==> src/rtl/video_mem_pkg.sv <==
// Shared types and defaults for the video memory responder.
//   vm_state_t  : arbiter states (IDLE, VID_REQ, CPU_REQ)
//   VM_*        : default widths/limits used by the top and the fetch tracker
//   sat_inc4    : saturating 4-bit increment used for age and video streak
package video_mem_pkg;

  typedef enum logic [1:0] {
    IDLE    = 2'd0,
    VID_REQ = 2'd1,
    CPU_REQ = 2'd2
  } vm_state_t;

  localparam int VM_ADDR_W       = 17;
  localparam int VM_DEADLINE     = 3;
  localparam int VM_CPU_MAX_WAIT = 2;
  localparam int VM_AGE_W        = 4;
  localparam int VM_STREAK_W     = 4;

  function automatic logic [3:0] sat_inc4(input logic [3:0] v, input logic [3:0] lim);
    logic [3:0] r;
    if (v >= lim) begin
      r = lim;
    end else begin
      r = v + 4'd1;
    end
    return r;
  endfunction

endpackage

==> src/rtl/video_mem_responder_fetch_tracker.sv <==
// vidmem_fetch_tracker: owns the video-side cache tag and the outstanding
// fetch bookkeeping (tag_addr/tag_valid, req_addr, pending, age, underrun).
// Ports:
//   clk, rst            : clock, asynchronous active-high reset
//   pix_stb, vid_addr   : pixel strobe and requested video address
//   fill, fill_addr     : a byte for fill_addr is now held in vid_din
//                         (video completion or CPU write snoop)
//   pending, req_addr   : outstanding fetch request towards the arbiter
//   tag_addr, tag_valid : address whose byte vid_din currently holds
//   age                 : only with VIDMEM_STATS_EN, pix_stb periods waited
//   underrun            : sticky deadline miss
module vidmem_fetch_tracker
  import video_mem_pkg::*;
#(
  parameter int ADDR_W   = VM_ADDR_W,
  parameter int DEADLINE = VM_DEADLINE
) (
  input  logic                clk,
  input  logic                rst,
  input  logic                pix_stb,
  input  logic [ADDR_W-1:0]   vid_addr,
  input  logic                fill,
  input  logic [ADDR_W-1:0]   fill_addr,
  output logic                pending,
  output logic [ADDR_W-1:0]   req_addr,
  output logic [ADDR_W-1:0]   tag_addr,
  output logic                tag_valid,
`ifdef VIDMEM_STATS_EN
  output logic [VM_AGE_W-1:0] age,
`endif
  output logic                underrun
);

  localparam int AGE_MAX_INT = DEADLINE + 1;
  localparam logic [VM_AGE_W-1:0] AGE_MAX = AGE_MAX_INT[VM_AGE_W-1:0];

  logic [ADDR_W-1:0]   tag_addr_q, tag_addr_d;
  logic                tag_valid_q, tag_valid_d;
  logic [ADDR_W-1:0]   req_addr_q, req_addr_d;
  logic                pending_q, pending_d;
  logic [VM_AGE_W-1:0] age_q, age_d;
  logic                underrun_q, underrun_d;
  logic [ADDR_W-1:0]   cmp_addr;

  // Next-state logic for the tag, the outstanding request, its age and underrun.
  always_comb begin
    tag_addr_d  = tag_addr_q;
    tag_valid_d = tag_valid_q;
    req_addr_d  = req_addr_q;
    pending_d   = pending_q;
    age_d       = age_q;
    // While a fetch is outstanding, compare against what is being fetched so
    // that a held address does not re-arm the request every strobe.
    cmp_addr    = pending_q ? req_addr_q : tag_addr_q;

    if (fill) begin
      tag_addr_d  = fill_addr;
      tag_valid_d = 1'b1;
      if (pending_q && (fill_addr == req_addr_q)) begin
        pending_d = 1'b0;
      end else begin
        pending_d = pending_q;
      end
    end else begin
      tag_valid_d = tag_valid_q;
    end

    // A new address on the strobe wins over a same-cycle completion.
    if (pix_stb) begin
      if ((!pending_q && !tag_valid_q) || (vid_addr != cmp_addr)) begin
        pending_d  = 1'b1;
        req_addr_d = vid_addr;
        age_d      = {VM_AGE_W{1'b0}};
      end else if (pending_d) begin
        age_d = sat_inc4(age_q, AGE_MAX);
      end else begin
        age_d = age_q;
      end
    end else begin
      age_d = age_q;
    end

    underrun_d = underrun_q | (age_d == AGE_MAX);
  end

  // State registers.
  always_ff @(posedge clk or posedge rst) begin
    if (rst) begin
      tag_addr_q  <= {ADDR_W{1'b0}};
      tag_valid_q <= 1'b0;
      req_addr_q  <= {ADDR_W{1'b0}};
      pending_q   <= 1'b0;
      age_q       <= {VM_AGE_W{1'b0}};
      underrun_q  <= 1'b0;
    end else begin
      tag_addr_q  <= tag_addr_d;
      tag_valid_q <= tag_valid_d;
      req_addr_q  <= req_addr_d;
      pending_q   <= pending_d;
      age_q       <= age_d;
      underrun_q  <= underrun_d;
    end
  end

  assign pending   = pending_q;
  assign req_addr  = req_addr_q;
  assign tag_addr  = tag_addr_q;
  assign tag_valid = tag_valid_q;
  assign underrun  = underrun_q;
`ifdef VIDMEM_STATS_EN
  assign age       = age_q;
`endif

endmodule

==> src/rtl/video_mem_responder.sv <==
// video_mem_responder: serves the video controller's byte read port from a
// shared RAM request/ack port, arbitrating with CPU accesses (video first,
// CPU guaranteed a slot after CPU_MAX_WAIT consecutive video fetches).
// Ports:
//   clk_sys, reset             : clock, asynchronous active-high reset
//   pix_stb, vid_addr, vid_din : video read port (vid_din holds between fetches)
//   mem_req/we/addr/wdata      : RAM request, held until mem_ack
//   mem_ack, mem_rdata         : RAM completion pulse and read data
//   cpu_req/we/addr/wdata      : CPU request, held until cpu_ack
//   cpu_rdata, cpu_ack         : CPU read data and completion pulse
//   underrun                   : sticky video deadline miss
// Optional build macro VIDMEM_STATS_EN adds vsync input and fetch_count,
// cpu_count, max_age statistics outputs.
module video_mem_responder
  import video_mem_pkg::*;
#(
  parameter int ADDR_W       = VM_ADDR_W,
  parameter int DEADLINE     = VM_DEADLINE,
  parameter int CPU_MAX_WAIT = VM_CPU_MAX_WAIT
) (
  input  logic              clk_sys,
  input  logic              reset,
  input  logic              pix_stb,
  input  logic [ADDR_W-1:0] vid_addr,
  output logic [7:0]        vid_din,
  output logic              mem_req,
  output logic              mem_we,
  output logic [ADDR_W-1:0] mem_addr,
  output logic [7:0]        mem_wdata,
  input  logic              mem_ack,
  input  logic [7:0]        mem_rdata,
  input  logic              cpu_req,
  input  logic              cpu_we,
  input  logic [ADDR_W-1:0] cpu_addr,
  input  logic [7:0]        cpu_wdata,
  output logic [7:0]        cpu_rdata,
  output logic              cpu_ack,
`ifdef VIDMEM_STATS_EN
  input  logic              vsync,
  output logic [15:0]       fetch_count,
  output logic [15:0]       cpu_count,
  output logic [3:0]        max_age,
`endif
  output logic              underrun
);

  localparam logic [VM_STREAK_W-1:0] STREAK_LIM = CPU_MAX_WAIT[VM_STREAK_W-1:0];

  vm_state_t               state_q, state_d;
  logic                    mem_req_q, mem_req_d;
  logic                    mem_we_q, mem_we_d;
  logic [ADDR_W-1:0]       mem_addr_q, mem_addr_d;
  logic [7:0]              mem_wdata_q, mem_wdata_d;
  logic [7:0]              vid_din_q, vid_din_d;
  logic [7:0]              cpu_rdata_q, cpu_rdata_d;
  logic                    cpu_ack_q, cpu_ack_d;
  logic [VM_STREAK_W-1:0]  vid_streak_q, vid_streak_d;

  logic                    pending_s;
  logic [ADDR_W-1:0]       req_addr_s;
  logic [ADDR_W-1:0]       tag_addr_s;
  logic                    tag_valid_s;
  logic                    fill_s;
  logic [ADDR_W-1:0]       fill_addr_s;
`ifdef VIDMEM_STATS_EN
  logic [VM_AGE_W-1:0]     age_s;
`endif

  vidmem_fetch_tracker #(
    .ADDR_W   (ADDR_W),
    .DEADLINE (DEADLINE)
  ) u_tracker (
    .clk       (clk_sys),
    .rst       (reset),
    .pix_stb   (pix_stb),
    .vid_addr  (vid_addr),
    .fill      (fill_s),
    .fill_addr (fill_addr_s),
    .pending   (pending_s),
    .req_addr  (req_addr_s),
    .tag_addr  (tag_addr_s),
    .tag_valid (tag_valid_s),
`ifdef VIDMEM_STATS_EN
    .age       (age_s),
`endif
    .underrun  (underrun)
  );

  // Arbiter FSM next-state and registered-output logic.
  always_comb begin
    state_d      = state_q;
    mem_req_d    = mem_req_q;
    mem_we_d     = mem_we_q;
    mem_addr_d   = mem_addr_q;
    mem_wdata_d  = mem_wdata_q;
    vid_din_d    = vid_din_q;
    cpu_rdata_d  = cpu_rdata_q;
    cpu_ack_d    = 1'b0;
    vid_streak_d = vid_streak_q;
    fill_s       = 1'b0;
    fill_addr_s  = mem_addr_q;

    case (state_q)
      IDLE: begin
        if (pending_s && (!cpu_req || (vid_streak_q < STREAK_LIM))) begin
          state_d    = VID_REQ;
          mem_req_d  = 1'b1;
          mem_we_d   = 1'b0;
          mem_addr_d = req_addr_s;
        // cpu_req is still high during the cpu_ack cycle; do not re-serve it.
        end else if (cpu_req && !cpu_ack_q) begin
          state_d     = CPU_REQ;
          mem_req_d   = 1'b1;
          mem_we_d    = cpu_we;
          mem_addr_d  = cpu_addr;
          mem_wdata_d = cpu_wdata;
        end else begin
          mem_req_d = 1'b0;
          mem_we_d  = 1'b0;
        end
      end
      VID_REQ: begin
        if (mem_ack) begin
          state_d   = IDLE;
          mem_req_d = 1'b0;
          mem_we_d  = 1'b0;
          // A result for an address the controller has since moved away from
          // is dropped; the tracker keeps the new request pending.
          if (mem_addr_q == req_addr_s) begin
            vid_din_d    = mem_rdata;
            fill_s       = 1'b1;
            vid_streak_d = sat_inc4(vid_streak_q, STREAK_LIM);
          end else begin
            vid_din_d = vid_din_q;
          end
        end else begin
          state_d = VID_REQ;
        end
      end
      CPU_REQ: begin
        if (mem_ack) begin
          state_d      = IDLE;
          mem_req_d    = 1'b0;
          mem_we_d     = 1'b0;
          cpu_ack_d    = 1'b1;
          vid_streak_d = {VM_STREAK_W{1'b0}};
          if (!mem_we_q) begin
            cpu_rdata_d = mem_rdata;
          // Snoop: a write to the displayed byte refreshes it without refetch.
          end else if (tag_valid_s && (mem_addr_q == tag_addr_s)) begin
            vid_din_d = mem_wdata_q;
            fill_s    = 1'b1;
          end else begin
            cpu_rdata_d = cpu_rdata_q;
          end
        end else begin
          state_d = CPU_REQ;
        end
      end
      default: begin
        state_d   = IDLE;
        mem_req_d = 1'b0;
        mem_we_d  = 1'b0;
      end
    endcase
  end

  // FSM state and output registers.
  always_ff @(posedge clk_sys or posedge reset) begin
    if (reset) begin
      state_q      <= IDLE;
      mem_req_q    <= 1'b0;
      mem_we_q     <= 1'b0;
      mem_addr_q   <= {ADDR_W{1'b0}};
      mem_wdata_q  <= 8'h00;
      vid_din_q    <= 8'h00;
      cpu_rdata_q  <= 8'h00;
      cpu_ack_q    <= 1'b0;
      vid_streak_q <= {VM_STREAK_W{1'b0}};
    end else begin
      state_q      <= state_d;
      mem_req_q    <= mem_req_d;
      mem_we_q     <= mem_we_d;
      mem_addr_q   <= mem_addr_d;
      mem_wdata_q  <= mem_wdata_d;
      vid_din_q    <= vid_din_d;
      cpu_rdata_q  <= cpu_rdata_d;
      cpu_ack_q    <= cpu_ack_d;
      vid_streak_q <= vid_streak_d;
    end
  end

  assign mem_req   = mem_req_q;
  assign mem_we    = mem_we_q;
  assign mem_addr  = mem_addr_q;
  assign mem_wdata = mem_wdata_q;
  assign vid_din   = vid_din_q;
  assign cpu_rdata = cpu_rdata_q;
  assign cpu_ack   = cpu_ack_q;

`ifdef VIDMEM_STATS_EN
  logic                vsync_q;
  logic [15:0]         fetch_count_q, fetch_count_d;
  logic [15:0]         cpu_count_q, cpu_count_d;
  logic [VM_AGE_W-1:0] max_age_q, max_age_d;
  logic                vid_done_s, cpu_done_s;

  // Statistics counters; cleared on a vsync rising edge.
  always_comb begin
    vid_done_s    = (state_q == VID_REQ) && mem_ack && (mem_addr_q == req_addr_s);
    cpu_done_s    = (state_q == CPU_REQ) && mem_ack;
    fetch_count_d = fetch_count_q;
    cpu_count_d   = cpu_count_q;
    max_age_d     = max_age_q;
    if (vsync && !vsync_q) begin
      fetch_count_d = 16'd0;
      cpu_count_d   = 16'd0;
      max_age_d     = {VM_AGE_W{1'b0}};
    end else begin
      if (vid_done_s) begin
        fetch_count_d = fetch_count_q + 16'd1;
        max_age_d     = (age_s > max_age_q) ? age_s : max_age_q;
      end else begin
        fetch_count_d = fetch_count_q;
      end
      if (cpu_done_s) begin
        cpu_count_d = cpu_count_q + 16'd1;
      end else begin
        cpu_count_d = cpu_count_q;
      end
    end
  end

  // Statistics registers.
  always_ff @(posedge clk_sys or posedge reset) begin
    if (reset) begin
      vsync_q       <= 1'b0;
      fetch_count_q <= 16'd0;
      cpu_count_q   <= 16'd0;
      max_age_q     <= {VM_AGE_W{1'b0}};
    end else begin
      vsync_q       <= vsync;
      fetch_count_q <= fetch_count_d;
      cpu_count_q   <= cpu_count_d;
      max_age_q     <= max_age_d;
    end
  end

  assign fetch_count = fetch_count_q;
  assign cpu_count   = cpu_count_q;
  assign max_age     = max_age_q;
`endif

endmodule

==> config.mk <==
export PLATFORM = ihp-sg13g2
export DESIGN_NAME = video_mem_responder
export DESIGN_NICKNAME = d
export VERILOG_FILES = /design/src/rtl/video_mem_pkg.sv /design/src/rtl/video_mem_responder_fetch_tracker.sv /design/src/rtl/video_mem_responder.sv
export SDC_FILE = /design/constraint.sdc
export NUM_CORES = 1
export LEC_CHECK = 0
export ABC_AREA = 1
export BUFFER_PORTS_ARGS = -buffer_cell sg13g2_buf_2
export CAP_MARGIN = 20
export CORE_MARGIN = 20
export CORE_UTILIZATION = 60
export CTS_BUF_LIST = sg13g2_buf_8
export DETAILED_ROUTE_END_ITERATION = 6
export PLACE_DENSITY_LB_ADDON = 0.3
export SYNTH_ARGS = -nofsm -noshare
export SYNTH_HDL_FRONTEND = slang
export SYNTH_SLANG_ARGS = --single-unit
==> constraint.sdc <==
create_clock -name clk_sys -period 5.42 [get_ports clk_sys]
set_input_delay 0.542 -clock clk_sys [delete_from_list [all_inputs] [get_ports clk_sys]]
set_output_delay 0.542 -clock clk_sys [all_outputs]
set_load 0.01 [all_outputs]
### Yosys cells after proc, flatten, opt, wreduce, memory -nomap -nowiden

Index checks and enable logic that the tools add are counted.

| operators by class | value |
|---|---|
| mux-type cells | 42 |
| equality and inequality tests | 13 |
| magnitude comparators | 3 |
| reduce and logical (&&, ||, !) cells | 21 |
| bitwise operators | 3 |
| add/sub/neg operators | 2 |

Operators by type and width:

| operator | number |
|---|---|
| 2-to-1 mux 17 bit | 3 |
| 2-to-1 mux 8 bit | 5 |
| == test 17 bit | 2 |
| 2-to-1 mux 4 bit | 8 |
| 2-to-1 mux 1 bit | 17 |
| inequality test 17 bit | 1 |
| one-hot mux 8 bit (2 select lines) | 1 |
| adder 4 x 1 -> 4 bit (second input constant) | 2 |
| inequality test 2 bit (second input constant) | 4 |
| one-hot mux 4 bit (2 select lines) | 1 |
| 2-to-1 mux 2 bit | 3 |
| one-hot mux 1 bit (2 select lines) | 3 |
| one-hot mux 2 bit (3 select lines) | 1 |
| AND reduction 3 bit | 2 |
| AND reduction 6 bit | 1 |
| logical AND 1 bit | 5 |
| == test 4 x 3 -> 1 bit (second input constant) | 1 |
| greater-or-equal comparator 4 x 2 -> 1 bit (second input constant) | 1 |
| greater-or-equal comparator 4 x 3 -> 1 bit (second input constant) | 1 |
| logical NOT 1 bit | 4 |
| less-than comparator 4 x 2 -> 1 bit (second input constant) | 1 |
| inequality test 2 x 1 -> 1 bit (second input constant) | 2 |
| AND reduction 2 bit | 2 |
| AND reduction 4 bit | 1 |
| other kinds (9) | 12 |

| storage, ports and cells | value |
|---|---|
| output and inout port bits | 45 |
| logic and storage cells | 99 |
| register bits after elaboration | 91 |
| input bits | 56 |

### Longest topological paths before layout

Gate-level depths: netlist of the first run.

| logic depth | value |
|---|---|
| depth in word-level cells | 12 |
| mapped depth | 15 |
| mapped depth without buffers | 15 |

### Cells and area by module

A second synthesis of the first run with hierarchy kept.

| unflattened totals | value |
|---|---|
| cells, all modules | 678 |
| area total of the unflattened synthesis | 9491.1 sq um |

By module, submodules not included:

| module | cells an instance | instances | sequential area each (sq um) | area each (sq um) |
|---|---|---|---|---|
| video_mem_responder | 341 | 1 | 2351.5 | 4897.1 |
| vidmem_fetch_tracker | 337 | 1 | 2008.5 | 4594.1 |

### Least setup slack after synthesis of the first run

No wires, ideal clock.

| path | value |
|---|---|
| path kind | input-to-reg |
| from | in vid_addr[14] |
| to | reg u_tracker.req_addr_q[1] (netlist: u_tracker.req_addr[1]) |
| slack | 4.007 ns |
| stages | 12 |
| setup time | 0.126 ns |
| buffers on the path | 2 |
| required time | 5.294 ns |
| arrival time | 1.287 ns |
| cells stage by stage | inv_1 nand2_1 nand2_1 nor3_1 nand2_1 nor2_1 nand3_1 nand2_1 buf_8 buf_8 nand2_1 o21ai_1 |

| between the ends | value |
|---|---|
| cells in the longest elaborated chain, start to end | 3 |

RTL lines:

| item | line | source |
|---|---|---|
| start: declaration | video_mem_responder.sv:24 | `input logic [ADDR_W-1:0] vid_addr,` |
| inequality test 17 bit | video_mem_responder_fetch_tracker.sv:70 | `if ((!pending_q && !tag_valid_q) \|\| (vid_addr != cmp_addr)) begin` |
| logical OR 1 bit | video_mem_responder_fetch_tracker.sv:70 |  |
| AND reduction 2 bit (no line) | - |  |
| end signal: assignment | video_mem_responder_fetch_tracker.sv:91 | `req_addr_q <= {ADDR_W{1'b0}};` |
| end signal: assignment | video_mem_responder_fetch_tracker.sv:98 | `req_addr_q <= req_addr_d;` |
| end: declaration | video_mem_responder_fetch_tracker.sv:39 | `logic [ADDR_W-1:0] req_addr_q, req_addr_d;` |

No other way between the ends.
A chain may end at the register's enable or synchronous reset.

### Worst setup path after layout of the first run

| path | value |
|---|---|
| from | reg u_tracker.pending_q (netlist: u_tracker.pending) |
| to | reg u_tracker.req_addr_q[11] (netlist: u_tracker.req_addr[11]) |

| between the ends | value |
|---|---|
| cells in the longest elaborated chain, start to end | 4 |
| elaborated cells on any way between the ends | 6 |
| classes of those cells | eq/ne: 1; mux: 1; reduce/logical: 4 |

RTL lines:

| item | line | source |
|---|---|---|
| start: declaration | video_mem_responder_fetch_tracker.sv:40 | `logic pending_q, pending_d;` |
| start signal: assignment | video_mem_responder_fetch_tracker.sv:99 | `pending_q <= pending_d;` |
| 2-to-1 mux 17 bit or logical NOT 1 bit (tied branches) | video_mem_responder_fetch_tracker.sv:54, video_mem_responder_fetch_tracker.sv:70 |  |
| inequality test 17 bit or logical AND 1 bit (tied branches) | video_mem_responder_fetch_tracker.sv:70 |  |
| logical OR 1 bit (*) | video_mem_responder_fetch_tracker.sv:70 |  |
| AND reduction 2 bit (no line) (*) | - |  |

Mark *: on every way between the ends. The rest lies on a longest branch, timed or not.

==> results of run 1 <==
-- cell usage after synthesis (3+ instances only) --
cell type / n
mux2_1: 13
nand2b_1: 17
nand2_1: 111
dfrbpq_1: 89
o21ai_1: 71
a21oi_1: 49
nand3_1: 14
and2_1: 4
buf_8: 4
nor2_1: 88
buf_2: 6
xnor2_1: 23
nor3_1: 13
inv_1: 70
nor2b_1: 3
buf_1: 13
xor2_1: 6
-- sequential cells by signal, summed over array words and instances (netlist names) --
signal and flops:
u_tracker.pending 1, mem_we 1, u_tracker.age_q 4, mem_addr 17, u_tracker.tag_valid 1, mem_req 1, u_tracker.tag_addr 17, cpu_rdata 8
u_tracker.underrun 1, cpu_ack 1, vid_din 8, mem_wdata 8, vid_streak_q 2, u_tracker.req_addr 17, state_q 2
-- cell usage in the layout (no fill, tap or decap), drive strengths merged, types with 4 or more instances in the layout --
cell / n
nor3: 13
buf: 162
xnor2: 23
nand3: 14
nand2: 113
inv: 77
nor2b: 4
nand2b: 17
dfrbpq: 89
xor2: 6
o21ai: 71
a21oi: 50
mux2: 13
and2: 4
nor2: 89
-- final cells by class --
cell class / count / area [um^2]
clock buffers: 17 / 401.0
clock inverters: 7 / 38.10
fillers: 700 / 4012
inverters: 70 / 381.0
multi-input cells: 425 / 3805
flip-flops and latches: 89 / 4360
repair buffers: 145 / 1234
-- through the flow --
stage,area [um^2],setup WS [ps],util
floorplan,8894,3132,-
global placement,9780,3054,0.6872
detailed placement,9780,2880,0.6872
CTS,10220,2846,0.7181
global route,10220,2556,0.7181
finish,10220,2795,0.7181
-- worst max-delay path, delay by kind of cell (launching register included) --
family / cells / cell delay (ps)
AO/OA/AOI/OAI: 2 / 130
buffers and inverters: 7 / 1250
flip-flops: 1 / 220
AND/OR/NAND/NOR: 9 / 900
-- path summary, 6_finish.rpt --
path,from,to,slack [ps],cells after the start
max in group asynchronous,reset,vid_din[4],3620,7
max reg2reg,u_tracker.pending,u_tracker.req_addr[11],2790,18
min reg2reg,u_tracker.underrun,u_tracker.underrun,290,2
min in group asynchronous,reset,mem_req,680,2
min,u_tracker.underrun,u_tracker.underrun,290,2
max,u_tracker.pending,u_tracker.req_addr[11],2790,18
-- layer usage --
layer   share of wire  global-route usage  vias to the layer above
Metal3           0.44              0.1478                      102
Metal2           0.53              0.2320                     1959
Metal4          0.029            0.001048                        0
Metal5              0                   0                        -
Metal1              -                   -                     2281
-- logic make-up (layout without fill, tap and decap cells) --
kind of cell / after synthesis / count (layout) / synth area share
AOI/OAI and AO/OA: 124 / 124 / 0.1279
xor gates and xnor gates: 29 / 29 / 0.04733
buffers and inverters: 96 / 239 / 0.08201
DFF: 89 / 89 / 0.4902
muxes: 13 / 13 / 0.02652
and+or+nand+nor: 259 / 259 / 0.2260
-- power by group --
| group | internal, mW | total (mW) | switching [mW] |
|---|---|---|---|
| combinational | 0.206 | 0.470 | 0.264 |
| sequential | 1.08 | 1.16 | 0.0844 |
| clock | 0.232 | 0.398 | 0.166 |
==> metrics, run 1 <==
initial antenna violation count 0; Mapped Cells 610; Vias about 4300; vias in the first global route 4270; synthesis-stage register bit count 89; CTS tree built; synthesized area 8894 um^2; DRT iter0 DRCs ~220; routed length on Metal4 a little over 500 um; DP HPWL between 10000 and 15000 um; GR Overflow Total 0; Crit Path Category flip-flop to flip-flop; std cell rows 31; Tmin final 2625 ps; Longest Clk Path Bufs 2; Synth top area share 0.4902; worst-margin pin slew between 300 and 400 ps; class of the worst hold path flip-flop to flip-flop; CP Capture Type flip-flop; Tot GR Track Use 0.09270; final hold violations 0; Finished Layout Cells 753; P_leak just over 300 nW; final worst-path cycle share 0.4844; Initial Utilization 0.6250; worst path required time roughly 5500 ps; slowest stage delay, CP 220 ps; nets@finish roughly 800; Max Cap Violations 0; maximum fanout along the worst path 8; Hold WS about 290 ps; antenna cell count 0; DIE AREA approximately 26000 um^2; violated checks max-fanout violations; top_reg_cell synth dfrbpq_1; # IOs between 100 and 150; area leader, netlist dfrbpq_1; placed cell count ~730; VDD IR max 4.279 mV; core area 14230 um^2; chip height 161.8 um; RD Place Congestion between 0.5 and 0.6; largest net degree at the start of global routing 17; Clock Sinks slightly below 90; Metal3 routed WL slightly below 8000 um; Chip Width between 150 and 200 um; relative slew slack 0.8651; Detailed Routing Iterations Pass 1 4; top cells by area, synth dfrbpq_1 49%, nand2_1 9.1%, o21ai_1 7.2%, nor2_1 7.2%, a21oi_1 5.0%; Slew Viols, Final 0; Clk pin slew, worst setup/hold paths 30 ps; Post-Syn Nets ~670; wirelength, routed between 15000 and 20000 um; Most Frequent Cell on Critical Path buf_1; total power between 2 and 2.5 mW; PwrDens around 200 nW/um^2; global-route wire length before repair ~27000 um; H-tree Lvls 4; yosys warns 1; register area share after synthesis 0.4902; Max Clock Skew around 8 ps; synth-to-layout area growth 14.89%; syn avg cell area ~15 um^2; Clock Latency Late Sink about 230 ps; cts hold-fix bufs 0; CP Launch Type flip-flop; Post-CTS Setup Bufs 0; Metal2 WL 9457 um; Via density slightly below 6; Root Buffer buf_8; Netlist cell types 28; status finished with violations; Well Taps 0; RSZ-0062 raised after global routing no; IO buf count 100; ANT nets after route 0; Fmax achieved between 0.3 and 0.4 GHz; Cell Chain, Critical Path buf_1, buf_1, buf_1, buf_1, nand2_1, o21ai_1, nand2b_1, nand2_1, nor3_1, nand2_1, nor2_1, nand3_1, nand2_1, buf_1, buf_1, buf_1, nand2_1, o21ai_1; number of remaining DRC errors 0; Worst path slowest cell dfrbpq_1; Final TNS setup 0 ps; max-fanout violation count 1; post-CTS resize count 0; Num CTS Buffers 17; Final Setup Violations 0; wire length per cell about 24 um; share of layout cells above drive strength 1 0.1620; crit path DAT roughly 2700 ps
Power figures use the tool's default switching activity.
==> run 2, diff against run 1 <==
- ABC_AREA: 1 -> 0
- CORE_UTILIZATION: 60 -> 51
- clock period: 5.42 -> 2.3 ns (I/O delays scaled with it)
==> run 2 against run 1 <==
  * The run still ends with max-fanout violations unresolved
  * Die area increased by 9.3%
  * Worst hold slack got worse by 110 ps
  * Critical path depth decreased by 8
  * Combinational power increased by 130%
  * Clock skew decreased by 3.3 ps
  * Worst setup slack got worse by 2400 ps
  * Count of clock-buffer cells in the layout unchanged
==> metrics, run 2 <==
syn avg cell area 20.53 um^2; worst hold start mem_ack; Via density between 6 and 7; wire length per cell 31.22 um; Tmin final between 1500 and 2000 ps; RD Place Congestion 0.5367; VDD IR max approximately 4.4 mV; crit path DAT ~2000 ps; placed cell count 531; top cells by area, synth dfrbpq_1 51%, mux2_1 17%, xnor2_1 7.2%, a21oi_1 4.4%, nor2b_1 2.3%; Max Clock Skew 4.749 ps; PwrDens 493.4 nW/um^2; violated checks max-fanout violations; RSZ-0062 raised after global routing no; Tot GR Track Use 0.08454; IO buf count 100; CP Capture Type flip-flop; share of layout cells above drive strength 1 0.2252; Mapped Cells 414; reg-to-reg startpoint u_tracker.pending; nets@finish 606; Clock Latency Late Sink 230 ps; Vias between 3000 and 4000; area leader, netlist dfrbpq_1; Synth top area share 0.5129; Fmax achieved approximately 0.53 GHz; largest net degree at the start of global routing 17; class of the worst hold path input pin to flip-flop; synthesized area between 8000 and 9000 um^2; final hold violations 0; Longest Clk Path Bufs 2; Metal2 WL 9407 um; DP Area between 9000 and 10000 um^2; r2r setup slk between 400 and 500 ps; Finished Layout Cells between 500 and 600; area of the multi-input gates 3741 um^2; chip height 169.1 um; routed length on Metal4 around 250 um; worst path required time 2410 ps; CP Launch Type flip-flop; H-tree Lvls 4; Slew Viols, Final 0; # IOs ~100; most frequent cells in the layout 102 x buf_2, 89 x dfrbpq_1, 81 x mux2_1; cts hold-fix bufs 0; Crit Path Category flip-flop to flip-flop; relative slew slack 0.7979; Initial Utilization 0.5297; Chip Width 169.1 um; Num CTS Buffers 17; Clock Sinks 89; top_reg_cell synth dfrbpq_1; Post-synth top cells 89 x dfrbpq_1, 81 x mux2_1, 42 x xnor2_1; DP HPWL around 14000 um; FF/Latch Area 4360 um^2; antenna cell count 0; Finished Cell Area 9789 um^2; Detailed Routing Iterations Pass 1 4; worst-margin pin slew a little over 500 ps; GR Overflow Total 0; post-CTS resize count 0; Clk pin slew, worst setup/hold paths approximately 30 ps; Max Cap Violations 0; max-fanout violation count 1; CTS tree built; Final TNS setup 0 ps; Root Buffer buf_8; most common cell in the netlist dfrbpq_1; total power 4.830 mW; Netlist cell types 33; DRT iter0 DRCs roughly 160; global-route wire length before repair 26530 um; commonest non-fill, non-tap cell in the layout buf_2; Metal3 routed WL about 7700 um; number of remaining DRC errors 0; synth-to-layout area growth 15.15%; initial antenna violation count 0; Post-CTS Setup Bufs 0; status finished with violations; top sig layer Metal4; core area 16050 um^2; DIE AREA between 20000 and 30000 um^2; Final Setup Violations 0; number of fill cells 811; Well Taps 0; vias in the first global route 3714; ANT nets after route 0; std cell rows 33; P_leak 454.4 nW; wirelength, routed between 15000 and 20000 um; yosys warns 1; maximum fanout along the worst path 8; synthesis-stage register bit count 89; Setup crit start u_tracker.pending; Post-Syn Nets 470; register area share after synthesis 0.5129; final worst-path cycle share 0.8255
-- run 2: cell count changes after synthesis, sizes merged, moves of 8 or more --
cell and delta:
nor2b +19, nand2b -10, a21oi -8, o21ai -64
xnor2 +19, nor2 -64, nand2 -104, nand3 -12
nand4 +11, inv -60, mux2 +68
-- run 2: kinds of logic after synthesis --
kind of cell           synth area share
buffers and inverters           0.04696
AO/OA/AOI/OAI                   0.07085
AND/OR/NAND/NOR                  0.1110
XOR/XNOR                        0.08538
flip-flops                       0.5129
multiplexers                     0.1729
-- run 2: routing by layer --
layer | vias up | track usage
Metal1 | 1794 | -
Metal4 | 0 | 0
Metal5 | - | 0
Metal3 | 52 | 0.1344
Metal2 | 1612 | 0.2129
-- run 2: worst max-delay path: stages (launching register included) --
cell and delay (ps):
dfrbpq_1 250, buf_1 230, buf_1 150, nor2b_1 80, a221oi_1 170, a21o_1 140
nor3_1 70, a21oi_2 70, buf_1 200, buf_1 220, mux2_1 200
-- run 2: final cells by class --
class,count,share of cell area
Inverter,10,0.005561
Multi-Input combinational cell,293,0.3822
Timing Repair Buffer,139,0.1220
Clock inverter,7,0.003892
Clock buffer,17,0.04096
Sequential cell,89,0.4454
-- run 2: final timing paths --
kind | end | cells after the start
max | u_tracker.req_addr[0] | 10
min | cpu_ack | 2
min in group asynchronous | u_tracker.req_addr[9] | 2
max reg2reg | u_tracker.req_addr[0] | 10
max in group asynchronous | u_tracker.req_addr[8] | 4
min reg2reg | u_tracker.underrun | 1
-- run 2: where the power goes --
group / internal [mW] / switching (mW)
combinational: 0.536 / 0.541
clock: 0.547 / 0.405
sequential: 2.55 / 0.247
total: 3.64 / 1.19
-- run 2: through the flow --
stage | setup slack [ps] | hold WS (ps) | util
finish | 401.4 | 180.3 | 0.6100
global route | 245.5 | 162.2 | 0.6100
CTS | 431.6 | 164.4 | 0.6100
detailed placement | 439.3 | 284.2 | 0.5827
global placement | 443.6 | 286.6 | 0.5827
floorplan | 324.0 | 270.9 | -
==> run 3, diff against run 2 <==
- ABC_AREA: 0 -> 1
- CORE_UTILIZATION: 51 -> 57
- clock period: 2.3 -> 1.8 ns (I/O delays scaled with it)
==> run 3 against run 2 <==
  * The flow still finishes with violations (max-fanout violations)
  * Non-clock buffer count is 20 higher
  * Worst setup slack worse by 310 ps
  * Critical path type unchanged
  * Largest power group unchanged
  * Cell area is 6.2% higher
  * Global-route usage is 1.2 points higher
  * Maximum frequency is 11% higher
  * Critical path depth is 4 higher
  * Count of clock-buffer cells in the layout stayed put
  * Combinational power is 39% higher
  * Power is 29% higher
==> metrics, run 3 (synthesis gave the netlist of run 1 again) <==
number of remaining DRC errors 0; commonest non-fill, non-tap cell in the layout nand2_1; Longest Clk Path Bufs 2; DIE AREA 27200 um^2; Crit Path Category flip-flop to flip-flop; Fmax achieved 0.5868 GHz; PwrDens around 600 nW/um^2; CP Capture Type flip-flop; final hold violations 0; Vias approximately 4500; std cell rows 32; Max Clock Skew 5.717 ps; RSZ-0062 raised after global routing no; status finished with violations; Max Cap Violations 0; Via density between 5 and 6; P_leak between 300 and 400 nW; P_sw between 1.5 and 2 mW; Detailed Routing Iterations Pass 1 4; DP HPWL between 15000 and 20000 um; chip height approximately 160 um; wire length per cell around 25 um; Well Taps 0; # IOs 101; Initial Utilization 0.5915; violated checks max-fanout violations; Final Setup Violations 0; class of the worst hold path input pin to flip-flop; worst-margin pin slew 372.7 ps; H-tree Lvls 4; nets@finish 818; share of layout cells above drive strength 1 0.1812; clock share of power 0.194; Final TNS setup 0 ps; antenna cell count 0; RD Place Congestion about 0.49; CP Launch Type flip-flop; Tmin final 1704 ps; Gate power share 0.241; max-fanout violation count 1; global-route wire length before repair 29890 um; Int Power 4.595 mW; ANT nets after route 0; initial antenna violation count 0; DRT iter0 DRCs approximately 230; most frequent cells in the layout 111 x nand2_1, 109 x buf_2, 88 x dfrbpq_1; largest net degree at the start of global routing 17; synth-to-layout area growth 16.91%; total power 6.227 mW; Finished Core Util 0.6915; worst path required time roughly 1900 ps; Switching Fraction 0.2620; Clock Sinks 89; Finished Cell Area ~10000 um^2; Seq pwr share 0.565; final worst-path cycle share 0.9467; Chip Width about 160 um; Root Buffer buf_8; wirelength, routed roughly 19000 um; Clk pin slew, worst setup/hold paths approximately 30 ps; crit path DAT approximately 1800 ps; IO buf count 100; core area between 15000 and 20000 um^2; vias in the first global route ~4600; Tot GR Track Use 0.09664; maximum fanout along the worst path 8; CTS tree built; Clock Latency Late Sink 230 ps; relative slew slack 0.8514; Num CTS Buffers 17; cts hold-fix bufs 0; GR Overflow Total 0; Slew Viols, Final 0; DP Area 9905 um^2; VDD IR max approximately 7.7 mV
[run 3: timing repair]
item / CTS / global route
setup buffers: 0 / 3
resized for setup: 0 / 9
endpoints found under the setup margin: 0 / 17
[run 3: power groups by stage]
stage / clock network, mW / logic, mW / registers (mW)
floorplan: 0 / 0.807 / 3.55
global placement: 0 / 1.43 / 3.53
detailed placement: 0 / 1.49 / 3.54
CTS: 1.21 / 1.50 / 3.52
global route: 1.29 / 1.66 / 3.56
finish: 1.21 / 1.50 / 3.52
[run 3: routing by layer]
metal | vias up | part of all wire | global-route usage | wire length, um
Metal1 | 2321 | - | - | -
Metal2 | 2034 | 0.54 | 0.2504 | 10490
Metal3 | 157 | 0.41 | 0.1472 | 7923
Metal4 | 5 | 0.047 | 0.0008466 | 910
Metal5 | - | 0.00088 | 0 | 17
[run 3: per-stage QoR]
step           setup WS, ps  hold WS [ps]  std cells
2_1_floorplan         429.6         262.1        610
3_3_place_gp          153.6         276.9        740
3_5_place_dp          52.12         277.2        740
4_1_cts               30.47         104.4        764
5_1_grt               4.125         108.2        767
6_report              95.92         119.4        767
[run 3: layout make-up]
| cell class | count | area, um^2 |
|---|---|---|
| clock buffer | 17 | 401.0 |
| fill | 750 | 4639 |
| timing repair buffer | 159 | 1399 |
| sequential | 89 | 4362 |
| clock inverter | 7 | 38.10 |
| multi-input combinational | 425 | 3816 |
| inverter | 70 | 382.8 |
[run 3: path summary, 6_finish.rpt]
check,cells past startpoint,slack (ps),endpoint,startpoint
max,14,100,u_tracker.underrun,u_tracker.pending
min,3,120,mem_wdata[4],cpu_wdata[4]
max reg2reg,14,100,u_tracker.underrun,u_tracker.pending
min reg2reg,2,290,u_tracker.underrun,u_tracker.underrun
max in group asynchronous,4,1070,mem_addr[10],reset
min in group asynchronous,2,190,mem_addr[13],reset
[run 3: worst max-delay path, stage by stage, from the launching register on]
cell	delay (ps)
dfrbpq_2	210
buf_8	90
buf_2	120
nor2_1	60
a21oi_1	80
xnor2_1	170
nand4_1	140
nor2_1	90
nand3_1	140
buf_1	120
a21oi_1	110
nand2_2	80
nor2_2	50
nand3_1	80
nand2_1	40
